===== src/rtl/wb_pkg.sv =====
`default_nettype none
// ============================================================================
// Module  : wb_pkg
// Brief   : Shared types and helpers for the writeback select stage.
// Revision: 1.0 - initial release
// ============================================================================
package wb_pkg;

    // Upper bounds for the stored entry; the stage zero-fills unused high bits.
    localparam int c_MAX_DATA_W = 64;
    localparam int c_MAX_REG_AW = 8;

    typedef enum logic [1:0] {
        LD_WORD = 2'd0,
        LD_HALF = 2'd1,
        LD_BYTE = 2'd2,
        LD_RSVD = 2'd3
    } ld_size_t;

    typedef struct packed {
        logic                    valid;
        logic                    we;
        logic [c_MAX_REG_AW-1:0] rd;
        logic [c_MAX_DATA_W-1:0] data;
        logic                    sel_err;
    } wb_entry_t;

    // Writes to register 0 are suppressed.
    function automatic logic wb_zero_reg(input logic we, input logic [c_MAX_REG_AW-1:0] rd);
        return we && (rd != '0);
    endfunction

endpackage
`default_nettype wire


===== src/rtl/wb_load_align.sv =====
`default_nettype none
// ============================================================================
// Module  : wb_load_align
// Brief   : Little-endian byte/halfword lane select with sign/zero extension.
// Revision: 1.0 - initial release
// ============================================================================
module wb_load_align
    import wb_pkg::*;
#(
    parameter  int DATA_W = 32,
    localparam int OFF_W  = $clog2(DATA_W/8)
) (
    input  logic [DATA_W-1:0] i_data,
    input  logic [1:0]        i_ld_size,
    input  logic              i_ld_unsigned,
    input  logic [OFF_W-1:0]  i_byte_off,
    output logic [DATA_W-1:0] o_data
);

    logic [7:0]       w_byte;
    logic [15:0]      w_half;
    logic [OFF_W-1:0] w_half_idx;

    // Halfword lanes are naturally aligned; offset bit 0 is dropped.
    assign w_half_idx = i_byte_off >> 1;

    always_comb begin
        w_byte = '0;
        for (int i = 0; i < DATA_W/8; i++) begin
            if (i_byte_off == OFF_W'(i)) w_byte = i_data[8*i +: 8];
        end
    end

    always_comb begin
        w_half = '0;
        for (int i = 0; i < DATA_W/16; i++) begin
            if (w_half_idx == OFF_W'(i)) w_half = i_data[16*i +: 16];
        end
    end

    always_comb begin
        case (ld_size_t'(i_ld_size))
            LD_HALF: o_data = i_ld_unsigned ? DATA_W'(w_half) : DATA_W'($signed(w_half));
            LD_BYTE: o_data = i_ld_unsigned ? DATA_W'(w_byte) : DATA_W'($signed(w_byte));
            default: o_data = i_data;
        endcase
    end

endmodule
`default_nettype wire


===== src/rtl/wb_select_stage.sv =====
`default_nettype none
// ============================================================================
// Module  : wb_select_stage
// Brief   : Writeback source select + load extract, two-entry skid buffer.
// Revision: 1.0 - initial release
// ============================================================================
module wb_select_stage
    import wb_pkg::*;
#(
    parameter  int DATA_W   = 32,
    parameter  int NUM_SRC  = 4,
    parameter  int LOAD_SRC = 1,
    parameter  int REG_AW   = 5,
    localparam int SEL_W    = $clog2(NUM_SRC),
    localparam int OFF_W    = $clog2(DATA_W/8)
) (
    input  logic                      clk,
    input  logic                      rst_n,
    input  logic                      flush,
    input  logic                      in_valid,
    output logic                      in_ready,
    input  logic [SEL_W-1:0]          in_sel,
    input  logic [NUM_SRC*DATA_W-1:0] in_src,
    input  logic [1:0]                in_ld_size,
    input  logic                      in_ld_unsigned,
    input  logic [OFF_W-1:0]          in_byte_off,
    input  logic [REG_AW-1:0]         in_rd,
    input  logic                      in_we,
    output logic                      out_valid,
    input  logic                      out_ready,
    output logic                      out_we,
    output logic [REG_AW-1:0]         out_rd,
    output logic [DATA_W-1:0]         out_data,
    output logic                      out_sel_err
);

    logic [DATA_W-1:0] w_src;
    logic [DATA_W-1:0] w_aligned;
    logic [DATA_W-1:0] w_data;
    logic              w_sel_err;
    logic              w_is_load;
    logic              w_accept;
    logic              w_drain;
    logic              w_unused_hi;
    wb_entry_t         w_new;
    wb_entry_t         r_main;
    wb_entry_t         r_skid;

    always_comb begin
        w_src = '0;
        for (int k = 0; k < NUM_SRC; k++) begin
            if (in_sel == SEL_W'(k)) w_src = in_src[k*DATA_W +: DATA_W];
        end
    end

    assign w_sel_err = {1'b0, in_sel} >= (SEL_W+1)'(NUM_SRC);
    assign w_is_load = in_sel == SEL_W'(LOAD_SRC);

    wb_load_align #(
        .DATA_W (DATA_W)
    ) u_load_align (
        .i_data        (w_src),
        .i_ld_size     (in_ld_size),
        .i_ld_unsigned (in_ld_unsigned),
        .i_byte_off    (in_byte_off),
        .o_data        (w_aligned)
    );

    assign w_data = w_sel_err ? '0 : (w_is_load ? w_aligned : w_src);

    always_comb begin
        w_new         = '0;
        w_new.valid   = 1'b1;
        w_new.we      = wb_zero_reg(in_we, c_MAX_REG_AW'(in_rd));
        w_new.rd      = c_MAX_REG_AW'(in_rd);
        w_new.data    = c_MAX_DATA_W'(w_data);
        w_new.sel_err = w_sel_err;
    end

    // Ready depends only on skid occupancy, never on out_ready.
    assign in_ready = !r_skid.valid;
    assign w_accept = in_valid && in_ready;
    assign w_drain  = r_main.valid && out_ready;

    always_ff @(posedge clk or negedge rst_n) begin
        if (!rst_n) begin
            r_main <= '0;
            r_skid <= '0;
        end else if (flush) begin
            r_main <= '0;
            r_skid <= '0;
        end else if (w_drain) begin
            if (r_skid.valid) begin
                r_main <= r_skid;
                r_skid <= '0;
            end else if (w_accept) begin
                r_main <= w_new;
            end else begin
                r_main <= '0;
            end
        end else if (w_accept) begin
            if (r_main.valid) r_skid <= w_new;
            else              r_main <= w_new;
        end
    end

    assign out_valid   = r_main.valid;
    assign out_we      = r_main.we;
    assign out_rd      = r_main.rd[REG_AW-1:0];
    assign out_data    = r_main.data[DATA_W-1:0];
    assign out_sel_err = r_main.sel_err;

    // High bits of the fixed-width entry are always zero.
    assign w_unused_hi = ^{r_main, r_skid};

endmodule
`default_nettype wire

===== config.mk =====
export PLATFORM = ihp-sg13g2
export DESIGN_NAME = wb_select_stage
export DESIGN_NICKNAME = d
export VERILOG_FILES = /design/src/rtl/wb_pkg.sv /design/src/rtl/wb_load_align.sv /design/src/rtl/wb_select_stage.sv
export SDC_FILE = /design/constraint.sdc
export NUM_CORES = 1
export LEC_CHECK = 0
export BUFFER_PORTS_ARGS = -buffer_cell sg13g2_buf_4
export CAP_MARGIN = 20
export CORE_MARGIN = 24
export CORE_UTILIZATION = 30
export CTS_CLUSTER_SIZE = 4
export DETAILED_ROUTE_END_ITERATION = 10
export GPL_ROUTABILITY_DRIVEN = 0
export GPL_TIMING_DRIVEN = 0
export PLACE_DENSITY_LB_ADDON = 0.12
export SLEW_MARGIN = 20
export SYNTH_ARGS = -nofsm -noshare
export SYNTH_HDL_FRONTEND = slang
export SYNTH_SLANG_ARGS = --single-unit

===== constraint.sdc =====
create_clock -name clk -period 3.4 [get_ports clk]
set_input_delay 0.68 -clock clk [delete_from_list [all_inputs] [get_ports clk]]
set_output_delay 0.68 -clock clk [all_outputs]
set_load 0.005 [all_outputs]

* Word level (Yosys, flattened, before mapping)
Index checks and enable logic that the tools add are counted.
** Word-level totals
- Bits in registers :: 115
- Bits of input ports :: 146
- Output and inout bits :: 41
- Logic and storage cells :: 58
** Cells by class
- Equality and inequality tests :: 10
- Muxes and demuxes :: 25
- Reductions and logical operators :: 13
** Operators with widths (number)
- $mux 75 :: 9
- $mux 32 :: 7
- $mux 74 :: 2
- $pmux 32 s2 :: 1
- $mux 16 :: 2
- $mux 8 :: 4
- $eq 2x2->1 const B :: 5
- $eq 2x1->1 const B :: 3
- $logic_not 2->1 :: 3
- $reduce_bool 3->1 :: 2
- $reduce_bool 5->1 :: 1
- $reduce_and 2->1 :: 2
- $logic_and 1x1->1 :: 3
- $ne 3x2->1 const B :: 1
- $ne 3x3->1 const B :: 1
- $reduce_and 3->1 :: 1
- $logic_not 1->1 :: 1

* Logic depth before layout (Yosys ltp)
- Word-level depth :: 16
- Gate-level depth with buffers :: 10
- Gate-level depth less buffers :: 5

* Hierarchy
A second synthesis with hierarchy kept.
** Unflattened totals
- Cell total of the unflattened synthesis :: 702
- Area total of the unflattened synthesis :: 10194.8 µm²
** By module, submodules not included
- wb_select_stage :: times used 1, cells an instance 566, area an instance 8791.1 µm², sequential area each 3821.1 µm²
- wb_load_align :: times used 1, cells an instance 136, area an instance 1403.7 µm², sequential area each 0.0 µm²

* Worst setup path before layout
OpenSTA, ideal clock, no wires.
- Kind :: input-to-reg
- Start :: input port in_sel[1]
- End :: register r_skid[32] in the netlist's numbering
- Setup time :: 138 ps
- Arrival time :: 1620 ps
- Data required time :: 3262 ps
- Path slack :: 1641 ps
- Cell stages on the path :: 9
- Buffers on the path :: 4
- Cells stage by stage :: buf_16 > mux2_1 > mux4_1 > a22oi_1 > buf_4 > or2_1 > buf_8 > buf_16 > a221oi_1
** Between the ends
- Cells in the longest elaborated chain, start to end :: 16
- Elaborated cells on any way between the ends :: 22
- Those cells by class :: 3 x eq/ne; 18 x mux; 1 x reduce/logical
** RTL lines
- from (decl) :: line wb_select_stage.sv:22 : input logic [SEL_W-1:0] in_sel,
- $logic_not 2->1 :: line wb_select_stage.sv:52 : if (in_sel == SEL_W'(k)) w_src = in_src[k*DATA_W +: DATA_W];
- $mux 32 (4 in a row) :: line wb_select_stage.sv:52
- $mux 8 (4 in a row) :: line wb_load_align.sv:30 : if (i_byte_off == OFF_W'(i)) w_byte = i_data[8*i +: 8];
- $mux 32 :: line wb_load_align.sv:44 : LD_BYTE: o_data = i_ld_unsigned ? DATA_W'(w_byte) : DATA_W'($signed(w_byte));
- $pmux 32 s2 :: line wb_load_align.sv:42 : case (ld_size_t'(i_ld_size))
- $mux 32 (*) :: line wb_select_stage.sv:69 : assign w_data = w_sel_err ? '0 : (w_is_load ? w_aligned : w_src);
- $mux 75 (*) :: line wb_select_stage.sv:102 : if (r_main.valid) r_skid <= w_new;
- $mux 75 (*) :: line wb_select_stage.sv:101 : end else if (w_accept) begin
- $mux 75 (*) :: line wb_select_stage.sv:92 : end else if (w_drain) begin
- $mux 75 (*) :: line wb_select_stage.sv:89 : end else if (flush) begin
- to (signal assigned) :: line wb_select_stage.sv:102
- to (decl) :: line wb_select_stage.sv:47 : wb_entry_t r_skid;
Mark *: on every way between the ends. The rest lies on a longest branch, timed or not. The select of a mux whose other input is x is not followed.
A chain may end at the register's enable or synchronous reset.

* Worst setup path after layout
- Start :: input port in_sel[0]
- End :: register r_skid[10] in the netlist's numbering
The elaborated chain is that of the path after synthesis.

==> results_dict.tcl <==
set metrics [dict create \
    outcome "complete, but fails checks" \
    violations "max-fanout violations" \
    path_buf_inv 6 \
    dieArea_mm2 0.0519 \
    viasPerCell 6.48 \
    hold_viol_final 0 \
    period_share 0.683 \
    setup.worst_path.end_class "flip-flop" \
    cpPeakStageDelay_ps 310 \
    synth_top_cell_by_area "dfrbpq_1" \
    p_total_mw 2.88 \
    place_inst 810 \
    start_util 0.310 \
    min_path_type "flip-flop to flip-flop" \
    min_from "r_skid[65]" \
    setup_viol 0 \
    crit_slowest_cell "buf_1" \
    rows 46 \
    netlist_area_mm2 0.00969 \
    finalInstanceArea_mm2 0.0135 \
    cts_root_buf "buf_8" \
    drc_errors 0 \
    fin_skew_ps 3.98 \
    cp_common_cell "buf_1" \
    synth_ff_type "dfrbpq_1" \
    nWellTaps 0 \
    metal2_length_mm 15.7 \
    syn_to_final_growth_pct 38.9 \
    cp_cell_sequence "buf_8 > buf_1 > buf_4 > buf_1 > buf_2 > buf_1 > mux4_1 > a22oi_1 > a21oi_1 > nand2b_1" \
    fmax_mhz 431 \
    maxCapViolations 0 \
    power_frac_comb 0.173 \
    dpl_cell_area_mm2 0.0127 \
    synthTopCellsByArea "dfrbpq_1 39%, mux4_1 12%, a21o_1 6.6%" \
    clkSlewWorstSetupHoldPaths_ps 30 \
    synth_commonest_cells "78 x dfrbpq_1, 55 x o21ai_1, 53 x nand2_1" \
    power_frac_seq 0.479 \
    slew_headroom 0.806 \
    grt-ovfl-total 0 \
    drtIter0Drc 304 \
    fin_crit_ps 2320 \
    cts_setup_buffers 0 \
    cp-start-kind "primary input" \
    rsz0062_at_grt "false" \
    slew_violations 0 \
    tns_ps 0 \
    ys_ff_latch 78 \
    n_antenna_cell 0 \
    finalWorstSetupSlack_ps 1080 \
    grt_max_degree 17 \
    worstReg2RegStart "out_valid" \
    clock_path_buffers 2 \
    ir_worst_vdd_mv 12.0 \
    yosysMostFrequentCell "dfrbpq_1" \
    critPathMaxFanout 8 \
    ys_types 33 \
    die_h_um 228 \
    p_clk_frac 0.349 \
    drv_fanout 1 \
    syn_inst 575 \
    synthDominantCellAreaShare 0.394 \
    final_util 0.431 \
    worstMarginPinSlew_ps 486 \
    critical_path_class "primary input to flip-flop" \
    fin_nets 975 \
    grt_pass1_vias 5856 \
    grt_pass1_wl_mm 46.9 \
    wl_per_cell_um 39.5 \
    grt_use_total 0.0844 \
    seq_area_frac_synth 0.394 \
    design.core.area_mm2 0.0312 \
    wl_metal3_mm 16.4 \
    intPower_mw 2.32 \
    cts_buffers 17 \
    p_sw_frac 0.194 \
    final_cells 829 \
    synth.avg_cell_area_um2 16.9 \
    cts_sinks 78 \
    die_w_um 228 \
    cts_resized 0 \
    crit_arrival_ps 2500 \
    drt_first_pass_iters 5 \
    vias 5373 \
    powerDensity_mw_per_mm2 214 \
    critPathRequiredTime_ps 3580 \
    cpLargestDelayFamily "buffers and inverters" \
    power_switching_mw 0.558 \
    total_leakage_power_nw 1210 \
    place_hpwl_mm 28.0 \
    clk_latency_ps 300 \
    place_ws_ps 748 \
    ctsHoldBuffers 0 \
    synth_nets 721 \
    portBuffers 180 \
    hold_slack_ps 283 \
    routed_wl_mm 32.7 \
    h-tree-depth 4 \
    antenna_found_initial 0 \
    postRouteAntennaNets 0 \
    synth_warnings 1 \
    drive_above_1_share 0.285 \
    tritoncts "built" \
    metal4_length_um 636 \
    ios 187 \
    setup.worst_path.start "in_sel[0]" \
]
-- tightest hold or removal path, stage by stage, from the launching register on --
cell,delay (ps)
dfrbpq_1,180
nand2_1,40
o21ai_1,40
-- logic make-up after synthesis --
| logic type | share of synthesized area |
|---|---|
| xor gates and xnor gates | 0.00150 |
| muxes | 0.140 |
| buffers and inverters | 0.0837 |
| other | 0.000749 |
| DFF | 0.394 |
| and+or+nand+nor | 0.157 |
| AOI/OAI and AO/OA | 0.222 |
-- layout make-up --
class | count | area (um^2)
buffer | 58 | 648
clock buffer | 17 | 749
clock inverter | 2 | 10.9
fill | 1935 | 17800
inverter | 29 | 163
multi-input combinational | 409 | 5050
sequential | 78 | 3820
tie | 1 | 7.26
timing repair buffer | 235 | 3010
-- sequential cells by signal, indices dropped and copies added, names as in the netlist --
name and cells:
r_skid 39, out_rd 5, out_data 32, out_we 1, out_valid 1
-- final timing paths --
check	endpoint	slack [ps]	depth (start not counted)
max in group asynchronous	out_data[13]	2060	4
max reg2reg	out_data[23]	1560	10
max	r_skid[10]	1080	10
min in group asynchronous	r_skid[9]	750	2
min	r_skid[65]	280	2
min reg2reg	r_skid[65]	280	2
-- layer usage --
metal,vias up,share of wire,GRT usage
Metal1,2702,-,-
Metal3,112,0.50,0.151
Metal5,-,0.00049,0
Metal4,3,0.019,0
Metal2,2556,0.48,0.191
-- power by group through the flow --
stage                     Sequential, mW  Combinational (mW)  Clock (mW)
after floorplan                     1.38               0.242           0
after global placement              1.39               0.471           0
after detailed placement            1.39               0.499           0
after CTS                           1.38               0.501        1.02
after global routing                1.39               0.541        1.06
final                               1.38               0.497        1.00
-- layout by cell type (no fill, tap or decap) --
cell type and n:
a21o_1 50, a21oi_1 17, a221oi_1 28, a22oi_1 42, and2_1 31, and3_1 4, buf_1 79, buf_16 18
buf_2 20, buf_4 189, buf_8 4, dfrbpq_1 78, inv_1 30, inv_4 1, mux2_1 12, mux4_1 30
nand2_1 53, nand2_2 1, nand2b_1 16, nand3_1 7, nand3b_1 2, nor2_1 9, nor2_2 2, nor2b_1 31
nor3_1 5, nor3_2 1, nor4_1 4, o21ai_1 55, or2_1 4, or3_1 3, or4_1 1, tielo 1
xor2_1 1
(Power assumes the default switching activity.)
